## config.mk

```make
export PLATFORM = asap7
export DESIGN_NAME = hyperbus_arbiter_flat
export DESIGN_NICKNAME = d
export VERILOG_FILES = /design/src/rtl/hyperbus_arbiter_if.sv /design/src/rtl/hyperbus_arbiter.sv /design/src/flat_wrapper.sv
export SDC_FILE = /design/constraint.sdc
export NUM_CORES = 1
export LEC_CHECK = 0
export ABC_AREA = 1
export BUFFER_PORTS_ARGS = -buffer_cell BUFx2_ASAP7_75t_R
export CAP_MARGIN = 20
export CORE_ASPECT_RATIO = 0.75
export CORE_MARGIN = 0.75
export CORE_UTILIZATION = 30
export CORNER = TC
export DETAILED_ROUTE_END_ITERATION = 7
export SLEW_MARGIN = 20
export SYNTH_ARGS = -nofsm -noshare
export SYNTH_HDL_FRONTEND = slang
export SYNTH_SLANG_ARGS = --single-unit
```

## constraint.sdc

```tcl
# times in ps, capacitances in fF
create_clock -name clk90 -period 470 [get_ports clk90]
set_clock_uncertainty 15 [all_clocks]
set_input_delay 141 -clock clk90 [delete_from_list [all_inputs] [get_ports clk90]]
set_output_delay 141 -clock clk90 [all_outputs]
set_load 2 [all_outputs]
```

## src/rtl/hyperbus_arbiter_if.sv

```systemverilog
// hyperbus_arbiter_if: requester and controller signals of the two-port HyperBus arbiter
// Parameters: LEN_W burst length width, DW word width.
// Signals: p0_*/p1_* requester ports (req/we/reg/adr/len/wdat in, gnt/wready/rdat/rvalid/done/err out),
// hb_* controller side (adr/dat_w/reg_space/wrq/rrq out, dat_r/ready/valid/busy/error in).
// Modports: slave = arbiter view, master = requesters plus controller view.
interface hyperbus_arbiter_if #(
  parameter int LEN_W = 6,
  parameter int DW = 16
);
  logic p0_req, p0_we, p0_reg;
  logic [31:0] p0_adr;
  logic [LEN_W-1:0] p0_len;
  logic [DW-1:0] p0_wdat, p0_rdat;
  logic p0_gnt, p0_wready, p0_rvalid, p0_done, p0_err;
  logic p1_req, p1_we, p1_reg;
  logic [31:0] p1_adr;
  logic [LEN_W-1:0] p1_len;
  logic [DW-1:0] p1_wdat, p1_rdat;
  logic p1_gnt, p1_wready, p1_rvalid, p1_done, p1_err;
  logic [31:0] hb_adr;
  logic [DW-1:0] hb_dat_w, hb_dat_r;
  logic hb_reg_space, hb_wrq, hb_rrq, hb_ready, hb_valid, hb_busy, hb_error;
  modport slave (
    input p0_req, p0_we, p0_reg, p0_adr, p0_len, p0_wdat,
    input p1_req, p1_we, p1_reg, p1_adr, p1_len, p1_wdat,
    input hb_dat_r, hb_ready, hb_valid, hb_busy, hb_error,
    output p0_gnt, p0_wready, p0_rdat, p0_rvalid, p0_done, p0_err,
    output p1_gnt, p1_wready, p1_rdat, p1_rvalid, p1_done, p1_err,
    output hb_adr, hb_dat_w, hb_reg_space, hb_wrq, hb_rrq
  );
  modport master (
    output p0_req, p0_we, p0_reg, p0_adr, p0_len, p0_wdat,
    output p1_req, p1_we, p1_reg, p1_adr, p1_len, p1_wdat,
    output hb_dat_r, hb_ready, hb_valid, hb_busy, hb_error,
    input p0_gnt, p0_wready, p0_rdat, p0_rvalid, p0_done, p0_err,
    input p1_gnt, p1_wready, p1_rdat, p1_rvalid, p1_done, p1_err,
    input hb_adr, hb_dat_w, hb_reg_space, hb_wrq, hb_rrq
  );
endinterface

```

## src/rtl/hyperbus_arbiter.sv

```systemverilog
// hyperbus_arbiter: two-port round-robin arbiter and burst sequencer in front of the HyperBus controller
// Ports: clk90 block clock; rst asynchronous active-high reset;
// bus (hyperbus_arbiter_if.slave) carries both requester ports and the controller interface.
// Parameters: LEN_W burst length width, DW word width, TIMEOUT watchdog limit in strobe-free cycles.
// Build option: define HBUS_ARB_WATCHDOG_EN to abort bursts that see no word strobe for TIMEOUT cycles.
module hyperbus_arbiter #(
  parameter int LEN_W = 6,
  parameter int DW = 16,
  parameter int TIMEOUT = 255
) (
  input logic clk90,
  input logic rst,
  hyperbus_arbiter_if.slave bus
);
  localparam logic [1:0] IDLE = 2'd0, XFER = 2'd1, DRAIN = 2'd2;
  if (TIMEOUT < 1) begin : g_bad_timeout
    $error("TIMEOUT must be at least 1");
  end
  logic [1:0] state;
  logic port, last, we_l, reg_l, done_r, err_r;
  logic [31:0] adr_l;
  logic [LEN_W-1:0] len_l, cnt, req_len;
  logic [DW-1:0] wdat;
  logic xfer, owned, strobe, last_word, abort, grant, pick;
  assign xfer = (state == XFER);
  assign owned = (state != IDLE);
  assign strobe = xfer & (we_l ? bus.hb_ready : bus.hb_valid);
  // the length was latched at grant, so the count can never run past it
  assign last_word = strobe & (LEN_W'(cnt + 1'b1) == len_l);
  assign grant = (state == IDLE) & ~bus.hb_busy & (bus.p0_req | bus.p1_req);
  // contested grant goes to the port that did not own the bus last
  assign pick = (bus.p0_req & bus.p1_req) ? ~last : bus.p1_req;
  assign req_len = pick ? bus.p1_len : bus.p0_len;
  assign wdat = port ? bus.p1_wdat : bus.p0_wdat;
`ifdef HBUS_ARB_WATCHDOG_EN
  localparam int WD_W = ($clog2(TIMEOUT + 1) > 8) ? $clog2(TIMEOUT + 1) : 8;
  logic [WD_W-1:0] wd;
  // wd counts strobe-free XFER cycles; it is zero on the first XFER cycle
  always_ff @(posedge clk90 or posedge rst)
    if (rst) wd <= '0;
    else wd <= (!xfer || strobe) ? '0 : wd + 1'b1;
  assign abort = xfer & (bus.hb_error | (~strobe & (wd == WD_W'(TIMEOUT - 1))));
`else
  assign abort = xfer & bus.hb_error;
`endif
  always_ff @(posedge clk90 or posedge rst)
    if (rst) begin
      state <= IDLE;
      port <= 1'b0;
      last <= 1'b1;
      we_l <= 1'b0;
      reg_l <= 1'b0;
      adr_l <= '0;
      len_l <= '0;
      cnt <= '0;
      done_r <= 1'b0;
      err_r <= 1'b0;
    end else begin
      done_r <= abort | last_word;
      err_r <= abort;
      if (grant) begin
        state <= XFER;
        port <= pick;
        we_l <= pick ? bus.p1_we : bus.p0_we;
        reg_l <= pick ? bus.p1_reg : bus.p0_reg;
        adr_l <= pick ? bus.p1_adr : bus.p0_adr;
        len_l <= (req_len == '0) ? LEN_W'(1) : req_len;
        cnt <= '0;
      end else if (xfer) begin
        if (abort | last_word) state <= DRAIN;
        if (strobe) cnt <= cnt + 1'b1;
      end else if (state == DRAIN && !done_r && !bus.hb_busy) begin
        // skipping the done cycle gives the controller a cycle to raise hb_busy
        state <= IDLE;
        last <= port;
      end
    end
  assign bus.hb_wrq = xfer & we_l;
  assign bus.hb_rrq = xfer & ~we_l;
  assign bus.hb_adr = xfer ? adr_l : '0;
  assign bus.hb_reg_space = xfer & reg_l;
  assign bus.hb_dat_w = (xfer & we_l) ? wdat : '0;
  assign bus.p0_gnt = owned & ~port;
  assign bus.p1_gnt = owned & port;
  assign bus.p0_wready = strobe & we_l & ~port;
  assign bus.p1_wready = strobe & we_l & port;
  assign bus.p0_rvalid = strobe & ~we_l & ~port;
  assign bus.p1_rvalid = strobe & ~we_l & port;
  assign bus.p0_rdat = bus.p0_rvalid ? bus.hb_dat_r : '0;
  assign bus.p1_rdat = bus.p1_rvalid ? bus.hb_dat_r : '0;
  assign bus.p0_done = done_r & ~port;
  assign bus.p1_done = done_r & port;
  assign bus.p0_err = err_r & ~port;
  assign bus.p1_err = err_r & port;
endmodule

```

## src/flat_wrapper.sv

```systemverilog
// flat-port wrapper written by rule: the top's interface ports become plain ports
module hyperbus_arbiter_flat 
#(
  parameter int LEN_W = 6,
  parameter int DW = 16,
  parameter int TIMEOUT = 255
)
  (clk90, rst, bus_p0_req, bus_p0_we, bus_p0_reg, bus_p0_adr, bus_p0_len, bus_p0_wdat, bus_p1_req, bus_p1_we, bus_p1_reg, bus_p1_adr, bus_p1_len, bus_p1_wdat, bus_hb_dat_r, bus_hb_ready, bus_hb_valid, bus_hb_busy, bus_hb_error, bus_p0_gnt, bus_p0_wready, bus_p0_rdat, bus_p0_rvalid, bus_p0_done, bus_p0_err, bus_p1_gnt, bus_p1_wready, bus_p1_rdat, bus_p1_rvalid, bus_p1_done, bus_p1_err, bus_hb_adr, bus_hb_dat_w, bus_hb_reg_space, bus_hb_wrq, bus_hb_rrq);
  hyperbus_arbiter_if #(.LEN_W(LEN_W), .DW(DW)) bus_i ();
  input logic clk90;
  input logic rst;
  input wire logic [$bits(bus_i.p0_req)-1:0] bus_p0_req;
  input wire logic [$bits(bus_i.p0_we)-1:0] bus_p0_we;
  input wire logic [$bits(bus_i.p0_reg)-1:0] bus_p0_reg;
  input wire logic [$bits(bus_i.p0_adr)-1:0] bus_p0_adr;
  input wire logic [$bits(bus_i.p0_len)-1:0] bus_p0_len;
  input wire logic [$bits(bus_i.p0_wdat)-1:0] bus_p0_wdat;
  input wire logic [$bits(bus_i.p1_req)-1:0] bus_p1_req;
  input wire logic [$bits(bus_i.p1_we)-1:0] bus_p1_we;
  input wire logic [$bits(bus_i.p1_reg)-1:0] bus_p1_reg;
  input wire logic [$bits(bus_i.p1_adr)-1:0] bus_p1_adr;
  input wire logic [$bits(bus_i.p1_len)-1:0] bus_p1_len;
  input wire logic [$bits(bus_i.p1_wdat)-1:0] bus_p1_wdat;
  input wire logic [$bits(bus_i.hb_dat_r)-1:0] bus_hb_dat_r;
  input wire logic [$bits(bus_i.hb_ready)-1:0] bus_hb_ready;
  input wire logic [$bits(bus_i.hb_valid)-1:0] bus_hb_valid;
  input wire logic [$bits(bus_i.hb_busy)-1:0] bus_hb_busy;
  input wire logic [$bits(bus_i.hb_error)-1:0] bus_hb_error;
  output wire logic [$bits(bus_i.p0_gnt)-1:0] bus_p0_gnt;
  output wire logic [$bits(bus_i.p0_wready)-1:0] bus_p0_wready;
  output wire logic [$bits(bus_i.p0_rdat)-1:0] bus_p0_rdat;
  output wire logic [$bits(bus_i.p0_rvalid)-1:0] bus_p0_rvalid;
  output wire logic [$bits(bus_i.p0_done)-1:0] bus_p0_done;
  output wire logic [$bits(bus_i.p0_err)-1:0] bus_p0_err;
  output wire logic [$bits(bus_i.p1_gnt)-1:0] bus_p1_gnt;
  output wire logic [$bits(bus_i.p1_wready)-1:0] bus_p1_wready;
  output wire logic [$bits(bus_i.p1_rdat)-1:0] bus_p1_rdat;
  output wire logic [$bits(bus_i.p1_rvalid)-1:0] bus_p1_rvalid;
  output wire logic [$bits(bus_i.p1_done)-1:0] bus_p1_done;
  output wire logic [$bits(bus_i.p1_err)-1:0] bus_p1_err;
  output wire logic [$bits(bus_i.hb_adr)-1:0] bus_hb_adr;
  output wire logic [$bits(bus_i.hb_dat_w)-1:0] bus_hb_dat_w;
  output wire logic [$bits(bus_i.hb_reg_space)-1:0] bus_hb_reg_space;
  output wire logic [$bits(bus_i.hb_wrq)-1:0] bus_hb_wrq;
  output wire logic [$bits(bus_i.hb_rrq)-1:0] bus_hb_rrq;
  assign bus_i.p0_req = bus_p0_req;
  assign bus_i.p0_we = bus_p0_we;
  assign bus_i.p0_reg = bus_p0_reg;
  assign bus_i.p0_adr = bus_p0_adr;
  assign bus_i.p0_len = bus_p0_len;
  assign bus_i.p0_wdat = bus_p0_wdat;
  assign bus_i.p1_req = bus_p1_req;
  assign bus_i.p1_we = bus_p1_we;
  assign bus_i.p1_reg = bus_p1_reg;
  assign bus_i.p1_adr = bus_p1_adr;
  assign bus_i.p1_len = bus_p1_len;
  assign bus_i.p1_wdat = bus_p1_wdat;
  assign bus_i.hb_dat_r = bus_hb_dat_r;
  assign bus_i.hb_ready = bus_hb_ready;
  assign bus_i.hb_valid = bus_hb_valid;
  assign bus_i.hb_busy = bus_hb_busy;
  assign bus_i.hb_error = bus_hb_error;
  assign bus_p0_gnt = bus_i.p0_gnt;
  assign bus_p0_wready = bus_i.p0_wready;
  assign bus_p0_rdat = bus_i.p0_rdat;
  assign bus_p0_rvalid = bus_i.p0_rvalid;
  assign bus_p0_done = bus_i.p0_done;
  assign bus_p0_err = bus_i.p0_err;
  assign bus_p1_gnt = bus_i.p1_gnt;
  assign bus_p1_wready = bus_i.p1_wready;
  assign bus_p1_rdat = bus_i.p1_rdat;
  assign bus_p1_rvalid = bus_i.p1_rvalid;
  assign bus_p1_done = bus_i.p1_done;
  assign bus_p1_err = bus_i.p1_err;
  assign bus_hb_adr = bus_i.hb_adr;
  assign bus_hb_dat_w = bus_i.hb_dat_w;
  assign bus_hb_reg_space = bus_i.hb_reg_space;
  assign bus_hb_wrq = bus_i.hb_wrq;
  assign bus_hb_rrq = bus_i.hb_rrq;
  hyperbus_arbiter #(.LEN_W(LEN_W), .DW(DW), .TIMEOUT(TIMEOUT)) u_core (.clk90(clk90), .rst(rst), .bus(bus_i));
endmodule
```

# Word level (Yosys, flattened, before mapping)
# Cells that the tools add are included.
dict set report word_totals {
  out_inout_bits 93
  regBits 52
}
dict set report op_classes {
  reduce_logical 13
  mux 19
  n_addsub 1
  eq_ne 4
  bitwise 29
}
# operator count
set ops {}
lappend ops {{16-bit 2-to-1 mux} 4}
lappend ops {{32-bit 2-to-1 mux} 2}
lappend ops {{6-bit 2-to-1 mux} 5}
lappend ops {{1-bit bitwise AND} 21}
lappend ops {{2-bit 2-to-1 mux} 4}
lappend ops {{6-bit by 1-bit adder with 6-bit output (second input constant)} 1}
lappend ops {{6-bit == test} 1}
lappend ops {{6-bit zero test} 1}
lappend ops {{1-bit NOT} 6}
lappend ops {{2-bit nonzero test} 3}
lappend ops {{1-bit 2-to-1 mux} 4}
lappend ops {{2-bit AND reduction} 2}
lappend ops {{3-bit inequality test (second input constant)} 1}
lappend ops {{3-bit AND reduction} 1}
lappend ops {{3-bit nonzero test} 1}
lappend ops {{2-bit by 1-bit == test with 1-bit output (second input constant)} 1}
lappend ops {{2-bit == test (second input constant)} 1}
lappend ops {{1-bit logical AND} 2}
lappend ops {{1-bit zero test} 2}
lappend ops {{2-bit zero test} 1}
lappend ops {{1-bit OR} 2}

# Longest topological paths before layout
# Gate-level depths: netlist of the first run.
dict set report depth {
  ltp_word 7
  depth_mapped 10
  depth_no_buf 10
}

# Least setup slack after synthesis of the first run
# Ideal clock, no wire load.
dict set report synth_timing {
  path_kind {input port to output port}
  from {input port bus_hb_valid}
  to {output port bus_p1_rdat[10]}
  setup_slack_ps 71.7
  arrival_ps 242.3
  n_path_buf 1
  stages 4
  required_time_ps 314.0
  cell_sequence {NAND2x1 NOR2x1 BUFx3 AND2x2}
}
dict set report synth_between {
  elab_chain_cells 5
}
# item line
set synth_rtl {}
lappend synth_rtl {{from (decl)} flat_wrapper.sv:26} ;# input wire logic [$bits(bus_i.hb_valid)-1:0] bus_hb_valid;
lappend synth_rtl {{1-bit 2-to-1 mux} hyperbus_arbiter.sv:27} ;# assign strobe = xfer & (we_l ? bus.hb_ready : bus.hb_valid);
lappend synth_rtl {{1-bit bitwise AND} hyperbus_arbiter.sv:27}
lappend synth_rtl {{1-bit bitwise AND (2 in series)} hyperbus_arbiter.sv:88} ;# assign bus.p1_rvalid = strobe & ~we_l & port;
lappend synth_rtl {{named net bus_p1_rvalid} flat_wrapper.sv:38} ;# output wire logic [$bits(bus_i.p1_rvalid)-1:0] bus_p1_rvalid;
lappend synth_rtl {{16-bit 2-to-1 mux} hyperbus_arbiter.sv:90} ;# assign bus.p1_rdat = bus.p1_rvalid ? bus.hb_dat_r : '0;
lappend synth_rtl {{to (decl)} flat_wrapper.sv:37} ;# output wire logic [$bits(bus_i.p1_rdat)-1:0] bus_p1_rdat;
# The timed path passes the listed nets, and every way through them passes these cells.

# Final worst setup path of the first run
dict set report layout_timing {
  from {register u_core.state[0]}
  to {output port bus_p0_rdat[15]}
}
dict set report layout_between {
  elab_chain_cells 5
}
# item line
set layout_rtl {}
lappend layout_rtl {{from (decl)} hyperbus_arbiter.sv:19} ;# logic [1:0] state;
lappend layout_rtl {{from (signal assigned)} hyperbus_arbiter.sv:48} ;# state <= IDLE;
lappend layout_rtl {{from (signal assigned)} hyperbus_arbiter.sv:62} ;# state <= XFER;
lappend layout_rtl {{from (signal assigned)} hyperbus_arbiter.sv:70} ;# if (abort | last_word) state <= DRAIN;
lappend layout_rtl {{2-bit by 1-bit == test with 1-bit output} hyperbus_arbiter.sv:25} ;# assign xfer = (state == XFER);
lappend layout_rtl {{1-bit bitwise AND} hyperbus_arbiter.sv:27}
lappend layout_rtl {{1-bit bitwise AND (2 in series)} hyperbus_arbiter.sv:87} ;# assign bus.p0_rvalid = strobe & ~we_l & ~port;
lappend layout_rtl {{16-bit 2-to-1 mux} hyperbus_arbiter.sv:89} ;# assign bus.p0_rdat = bus.p0_rvalid ? bus.hb_dat_r : '0;
lappend layout_rtl {{to (decl)} flat_wrapper.sv:31} ;# output wire logic [$bits(bus_i.p0_rdat)-1:0] bus_p0_rdat;
# No other way between the ends.

==> flow_summary.toml, run 1 <==
[outcome]
status = "finished clean"

[logic_synthesis]
synthCells = 457
synth_largest_type_area_fraction = 0.363
ys_seq_area_frac = 0.363
syn_area_per_cell_um2 = 0.119
yosys.area.top_type = "DFFASRHQNx1"
synth_seq_cells = 52
synth.distinct_cells = 29
syn_area_um2 = 54.3
synth_warnings = 1
ys_top_cells_by_area = "DFFASRHQNx1 (36%), AO21x1 (15%), AND2x2 (11%)"

[timing]
worst_pin_slew_ps = 155
finalCritPeriodShare = 0.973
slew_violations = 0
finalSetupViolCount = 0
min_period_ps = 457
timing.fmax_mhz = 2190
maxSlewHeadroom = 0.514
timing.hold.ws_ps = 47.8
hold_viol = 0

[clock_network]
clock_latency_ps = 58
cts_tree = "built"
cts_sinks = 52
cts_buffers = 5
path_clk_slew_ps = 26
clk_path_buf_depth = 2
cts-root-buf = "BUFx4"
h-tree-depth = 2

[critical_path]
crit_path_max_incr_delay_ps = 75
crit_type = "flop to output port"
endpoint = "bus_p0_rdat[15]"
path_cells = "INVx2, AND3x1, NAND2x2, NOR2x2, AND2x2, BUFx2"
crit_path_start = "u_core.state[0]$_DFFE_PP0P_"
cp.arrival_ps = 301
r2r_setup_slack_ps = 127
reg2reg_to = "u_core.adr_l[6]$_DFFE_PP0P_"
r2r_start = "u_core.state[0]$_DFFE_PP0P_"
cp_num_buf_inv = 2
worst_path_max_delay_cell = "DFFASRHQNx1"
startpoint_type = "flop"
end_kind = "output port"
required_ps = 314
path_delay_family = "simple AND/OR/NAND/NOR gates"
critical_path_peak_fanout = 9
r2r_cells = 8
worst-path-stages = 6

[routing]
ant_nets = 0
drtPass1Iterations = 3
via_per_inst = 6.07
drt_iter0_markers = 106
wl_mm = 1.57
via_count = 4879
wl_per_cell_um = 1.95
drc = 0

[cells_and_area]
drive_gt1_frac = 0.506
n_antenna_cell = 0
nFillCells = 907
post-route-util = 0.427
final_nets = 858
area_delta_synth_final_pct = 38.3

[global_route]
grt_use_total = 0.0819
grt_max_degree = 47
grt_pass1_vias = 4651
grt_remaining_overflow = 0
grt_pass1_wl_mm = 2.37

[floorplanning]
dieHeight_um = 13.1
fp.coreArea_um2 = 176
start_util = 0.309
pin_count = 229
die_area_um2 = 224
row_count = 42
die_w_um = 17.0

[power_and_ir_drop]
p_per_area_mw_per_mm2 = 2270
power_leakage_nw = 71.6
peakVddDrop_uv = 1220

[run]
drv_cap = 0

[worst_hold_path]
worstHoldPathType = "flop to flop"
worstHoldPathCells = 1

[placement]
gp_congestion = 0.539
dp_hpwl_mm = 1.25
port_buffers = 228
cell usage after synthesis (all sizes together):
cell / count
BUF: 33
INV: 63
TIEHI: 1
XNOR2: 2
OA211: 1
DFFASRHQN: 52
NOR2: 26
OA21: 36
OAI21: 10
AND2: 66
AND3: 39
NAND3: 3
XOR2: 4
OR3: 1
AO21: 94
AOI22: 1
AO22: 3
AO32: 2
AOI21: 5
NAND2: 15
cells in the final DEF, fill, tap and decap left out:
cell type,instances
AND2x2,66
AOI22x1,1
OA21x2,36
NOR2x1,22
OR3x1,1
AOI21x1,5
AO32x1,2
DFFASRHQNx1,52
AND3x1,38
BUFx2,228
OAI21x1,10
XNOR2x1,1
BUFx3,7
XOR2x2,1
BUFx6f,3
NAND2x2,3
XNOR2x2,1
OA211x2,1
AO22x1,3
INVx3,1
AO21x1,94
NAND3x1,3
NOR2x2,6
INVx1,57
AND3x2,1
BUFx4,5
INVx2,5
XOR2x1,3
TIEHIx1,52
NAND2x1,12
worst min path at each step:
stage	from	end	slack, ps
2_1_floorplan	u_core.len_l[0]$_DFFE_PP0P_	u_core.len_l[0]$_DFFE_PP0P_	45
3_3_place_gp	u_core.len_l[0]$_DFFE_PP0P_	u_core.len_l[0]$_DFFE_PP0P_	49
3_5_place_dp	u_core.len_l[0]$_DFFE_PP0P_	u_core.len_l[0]$_DFFE_PP0P_	49
4_1_cts	u_core.len_l[0]$_DFFE_PP0P_	u_core.len_l[0]$_DFFE_PP0P_	48
5_1_grt	u_core.len_l[0]$_DFFE_PP0P_	u_core.len_l[0]$_DFFE_PP0P_	50
6_report	u_core.len_l[0]$_DFFE_PP0P_	u_core.len_l[0]$_DFFE_PP0P_	48
flip-flops by register name, indices dropped and copies added, names as in the netlist:
signal         cells
u_core.last        1
u_core.len_l       6
u_core.state       2
u_core.reg_l       1
u_core.adr_l      32
u_core.err_r       1
u_core.we_l        1
u_core.cnt         6
u_core.port        1
u_core.done_r      1
layer usage:
layer / global-route usage / routed length (µm) / up-vias
M7: 0 / 0 / -
M6: 0 / 0 / 0
M5: 0.0219 / 62 / 0
M4: 0.0405 / 233 / 75
M3: 0.150 / 668 / 352
M2: 0.191 / 603 / 2505
M1: - / - / 1947
repair_timing:
item | in CTS | in global routing
setup buffers | 0 | 1
endpoints found under the setup margin | 32 | 36
resized for setup | 0 | 6
gates cloned | 0 | 2
hold buffers | 0 | 0
per-stage QoR:
| step | TNS [ps] | instance area [µm²] | instances | setup WS, ps | power, mW |
|---|---|---|---|---|---|
| global placement | 0 | 74.0 | 796 | 28.9 | 0.116 |
| floorplan | 0 | 56.5 | 508 | 71.7 | 0.0944 |
| global route | -0.951 | 75.1 | 804 | -0.913 | 0.178 |
| finish | 0 | 75.1 | 804 | 12.6 | 0.171 |
| CTS | -381 | 74.5 | 801 | -13.7 | 0.172 |
| detailed placement | 0 | 74.0 | 796 | 24.5 | 0.117 |
layout make-up:
type | count | area [µm²] | share of cell area
tie cells | 52 | 2.27 | 0.0303
repair buffers | 238 | 17.7 | 0.235
well taps | 84 | 2.45 | 0.0326
flip-flops and latches | 52 | 19.7 | 0.263
clock buffers | 5 | 0.510 | 0.00680
multi-input cells | 310 | 29.6 | 0.394
inverters | 63 | 2.86 | 0.0381
kinds of logic after synthesis:
logic type / Yosys count / share of synthesized area
AOI/OAI and AO/OA: 152 / 0.268
xor gates and xnor gates: 6 / 0.0188
buffers and inverters: 96 / 0.0994
DFF: 52 / 0.363
other: 1 / 0.000806
and+or+nand+nor: 150 / 0.250
power breakdown:
part	internal [mW]	total (mW)	switching (mW)	leakage [nW]
clock network	0.0196	0.0564	0.0368	0.597
logic	0.0186	0.0376	0.0189	63.2
registers	0.0767	0.0767	0.0000331	7.85
total	0.115	0.171	0.0558	71.6
(Power assumes the default switching activity.)
==> run 2: changes to the inputs <==
Settings changed: CORE_UTILIZATION 30 to 51, PLACE_DENSITY set to 0.88.
==> flow_summary.toml, run 2 (same netlist as run 1, synthesis figures left out) <==
[power_and_ir_drop]
power_mw = 0.173
p_per_area_mw_per_mm2 = 2320
peakVddDrop_uv = 1520
power_leakage_nw = 71.6

[clock_network]
cts-root-buf = "BUFx4"
cts_tree = "built"
holdBufCountCts = 0
h-tree-depth = 2
path_clk_slew_ps = 27
clk_path_buf_depth = 2
cts_sinks = 52
cts_buffers = 5
clock_latency_ps = 58

[floorplanning]
dieHeight_um = 10.4
row_count = 32
die_w_um = 13.4
die_area_um2 = 140
pin_count = 229
start_util = 0.529
fp.coreArea_um2 = 103

[global_route]
grt_max_degree = 47
grt_pass1_vias = 4828
grt_pass1_wl_mm = 2.20
grt_use_total = 0.121
grt_remaining_overflow = 0

[routing]
via_count = 5094
ant_nets = 0
wl_per_cell_um = 1.81
drt_iter0_markers = 115
drc = 0
via_per_inst = 6.50
wl_mm = 1.42
drtPass1Iterations = 4

[critical_path]
cp.arrival_ps = 303
crit_type = "flop to output port"
path_delay_family = "simple AND/OR/NAND/NOR gates"
worst_path_max_delay_cell = "DFFASRHQNx1"
crit_path_max_incr_delay_ps = 70
startpoint_type = "flop"
end_kind = "output port"
path_cells = "INVx3, AND3x4, NAND2x1, NOR2x2, AND2x2, BUFx2"
required_ps = 314
critical_path_peak_fanout = 17
cp_num_buf_inv = 2

[cells_and_area]
final_nets = 857
largest_reg_flops = 32
reg.largest.list = "u_core.adr_l: 32 flops, u_core.cnt: 6 flops, u_core.len_l: 6 flops"
area_delta_synth_final_pct = 36.9
final_common_cell = "BUFx2"
final_cell_mix = "BUFx2 (228), AO21x1 (94), AND2x2 (66)"
nFillCells = 583
top_register = "u_core.adr_l"
drive_gt1_frac = 0.504
n_antenna_cell = 0

[run]
drv_cap = 0

[timing]
maxSlewHeadroom = 0.509
timing.fmax_mhz = 2180
finalSetupViolCount = 0
tns_ps = 0
rsz0062_at_grt = "false"
slew_violations = 0
hold_viol = 0
min_period_ps = 459
finalCritPeriodShare = 0.977
worst_pin_slew_ps = 157

[worst_hold_path]
worstHoldPathType = "flop to flop"

[outcome]
status = "finished clean"

[placement]
port_buffers = 228
dp_hpwl_mm = 1.15
gp_congestion = 0.601
## run 2: changes by cell type in the layout (fill, tap and decap cells not counted), sizes merged
cell	before	now
NOR2	28	26
BUF	243	244
INV	63	64
## run 2: timing repair
item	in CTS	in global routing
resized for setup	3	1
setup buffers	1	0
hold endpoints to repair	0	0
setup endpoints to repair	36	32
gates cloned	0	0
## run 2: routing by layer
metal,track usage,vias up,routed length (µm)
M1,-,1945,-
M2,0.272,2554,489
M3,0.229,451,647
M4,0.0416,144,174
M5,0.0546,0,106
M6,0,0,0
M7,0,-,0
## run 2: path summary, 6_finish.rpt
kind | start | to | slack, ps | cells after the start
min | u_core.len_l[0]$_DFFE_PP0P_ | u_core.len_l[0]$_DFFE_PP0P_ | 47 | 1
max | u_core.state[0]$_DFFE_PP0P_ | bus_p0_rdat[6] | 11 | 6
min in group asynchronous | rst | u_core.adr_l[1]$_DFFE_PP0P_ | 95 | 2
max in group asynchronous | rst | u_core.adr_l[2]$_DFFE_PP0P_ | 243 | 3
min reg2reg | u_core.len_l[0]$_DFFE_PP0P_ | u_core.len_l[0]$_DFFE_PP0P_ | 47 | 1
max reg2reg | u_core.state[0]$_DFFE_PP0P_ | u_core.adr_l[9]$_DFFE_PP0P_ | 75 | 9
## run 2: final cells by class
cell class,count,area [µm²],share of cell area
clock buffers,5,0.510,0.00687
clock inverters,1,0.0729,0.000981
inverters,63,2.87,0.0387
multi-input cells,308,29.4,0.395
flip-flops and latches,52,19.7,0.265
well taps,64,1.87,0.0251
tie cells,52,2.27,0.0306
repair buffers,239,17.6,0.237
## run 2: report_power, final
part           switching (mW)  internal (mW)  total (mW)
combinational          0.0184         0.0183      0.0368
clock                  0.0388         0.0204      0.0592
sequential          0.0000385         0.0767      0.0767
total                  0.0572          0.115       0.173
## run 2: through the flow
| step | instances | util | cell area [µm²] | setup WS, ps | hold WS [ps] |
|---|---|---|---|---|---|
| after CTS | 784 | 0.723 | 74.2 | 6.10 | 46.6 |
| final | 784 | 0.724 | 74.3 | 10.6 | 46.7 |
| after global routing | 784 | 0.724 | 74.3 | 0.149 | 49.5 |
| after global placement | 777 | 0.715 | 73.4 | 33.0 | 47.3 |
| after floorplan | 508 | - | 56.5 | 71.7 | 44.6 |
| after detailed placement | 777 | 0.715 | 73.4 | 27.3 | 47.6 |
==> run 3: changes to the inputs <==
Settings changed: SETUP_SLACK_MARGIN set to 50.0.
==> flow_summary.toml, run 3 (same netlist as run 1, synthesis figures left out) <==
[worst_hold_path]
whs_endpoint = "u_core.len_l[0]$_DFFE_PP0P_"
worstHoldPathType = "flop to flop"
min_from = "u_core.len_l[0]$_DFFE_PP0P_"
worstHoldPathCells = 1

[floorplanning]
dieHeight_um = 10.4
row_count = 32
die_w_um = 13.4
start_util = 0.529
die_area_um2 = 140
pin_count = 229
fp.coreArea_um2 = 103

[clock_network]
path_clk_slew_ps = 27
h-tree-depth = 2
clk_path_buf_depth = 2
cts_sinks = 52
cts_buffers = 5
holdBufCountCts = 0
cts-root-buf = "BUFx4"
clock_latency_ps = 58
cts_tree = "built"

[timing]
min_period_ps = 445
slew_violations = 0
timing.fmax_mhz = 2250
timing.hold.ws_ps = 46.7
finalCritPeriodShare = 0.946
fin_ws_ps = 25.2
worst_pin_slew_ps = 154
hold_viol = 0
maxSlewHeadroom = 0.517
rsz0062_at_grt = "true"
tns_ps = 0
finalSetupViolCount = 0

[routing]
ant_nets = 0
drt_iter0_markers = 116
via_per_inst = 6.71
via_count = 5364
drc = 0
wl_mm = 1.62
drtPass1Iterations = 4
wl_per_cell_um = 2.03

[cells_and_area]
largest_reg_flops = 32
drive_gt1_frac = 0.518
final_nets = 873
n_antenna_cell = 0
final_cell_mix = "BUFx2 (187), AO21x1 (94), INVx1 (56)"
final_common_cell = "BUFx2"
top_register = "u_core.adr_l"
reg.largest.list = "u_core.adr_l: 32 flops, u_core.cnt: 6 flops, u_core.len_l: 6 flops"
area_delta_synth_final_pct = 46.9
post-route-util = 0.777

[critical_path]
r2r_setup_slack_ps = 84
cp.arrival_ps = 289
reg2reg_to = "u_core.adr_l[9]$_DFFE_PP0P_"
startpoint_type = "flop"
crit_path_start = "u_core.state[0]$_DFFE_PP0P_"
r2r_cells = 11
r2r_start = "u_core.state[0]$_DFFE_PP0P_"
required_ps = 314
crit_type = "flop to output port"
critical_path_peak_fanout = 6
end_kind = "output port"

[placement]
port_buffers = 228
gp_congestion = 0.601
dp_hpwl_mm = 1.15
place_ws_ps = 27.3

[power_and_ir_drop]
power_leakage_nw = 87.2
peakVddDrop_uv = 1570
p_per_area_mw_per_mm2 = 2180
power_mw = 0.174

[global_route]
grt_pass1_wl_mm = 2.26
grt_max_degree = 47
grt_pass1_vias = 4879
grt_remaining_overflow = 0
grt_use_total = 0.125

[run]
drv_cap = 0

[outcome]
status = "finished clean"
[run 3: changes by cell type in the layout (fill, tap and decap cells not counted), moves of 14 or more]
cell,before,now
AND2x2,66,52
BUFx6f,1,30
BUFx2,228,187
AND2x4,0,14
BUFx3,10,31
[run 3: final cells by class]
type                       instances  area (µm²)
sequential                        52        19.7
clock buffer                       5       0.510
tap                               64        1.87
timing repair buffer             251        21.5
clock inverter                     1      0.0729
multi-input combinational        312        30.9
tie                               52        2.27
fill                             492        22.9
inverter                          63        2.90
[run 3: layer usage]
| metal | routed length [µm] | part of all wire | vias to the layer above | GRT usage |
|---|---|---|---|---|
| M1 | - | - | 1981 | - |
| M2 | 518 | 0.32 | 2703 | 0.280 |
| M3 | 777 | 0.48 | 534 | 0.238 |
| M4 | 217 | 0.13 | 146 | 0.0425 |
| M5 | 110 | 0.068 | 0 | 0.0528 |
| M6 | 0 | 0 | 0 | 0 |
| M7 | 0 | 0 | - | 0 |
[run 3: where the power goes]
group	switching (mW)	internal [mW]	leakage, nW
Clock	0.0389	0.0204	0.674
Sequential	0.0000394	0.0767	7.85
Combinational	0.0194	0.0183	78.7
[run 3: how the worst max path moves through the flow]
stage                      end  slack, ps  cells past startpoint
6_report       bus_p0_rdat[14]         25                      6
3_5_place_dp    bus_p0_rdat[6]         27                      5
3_3_place_gp   bus_p0_rdat[10]         33                      5
4_1_cts         bus_p0_rdat[1]         34                      6
2_1_floorplan  bus_p1_rdat[10]         72                      4
5_1_grt         bus_p0_rdat[5]         19                      6
[run 3: what timing repair did]
action | in CTS | in global routing
cloned | 4 | 3
hold endpoints to repair | 0 | 0
setup buffers | 3 | 7
pin swaps | 3 | 45
resized for setup | 18 | 95
endpoints found under the setup margin | 77 | 74
[run 3: stage by stage]
step | std cells | instance area (µm²)
after floorplan | 508 | 56.5
after CTS | 790 | 75.3
after detailed placement | 777 | 73.4
after global routing | 800 | 79.7
final | 800 | 79.7
after global placement | 777 | 73.4
[run 3: worst max-delay path, stage by stage, from the launching register on]
cell and delay (ps):
DFFASRHQNx1 72, INVx3 13, AND3x4 31, NAND2x2 32, NOR2x1 31, AND2x2 28
BUFx2 22
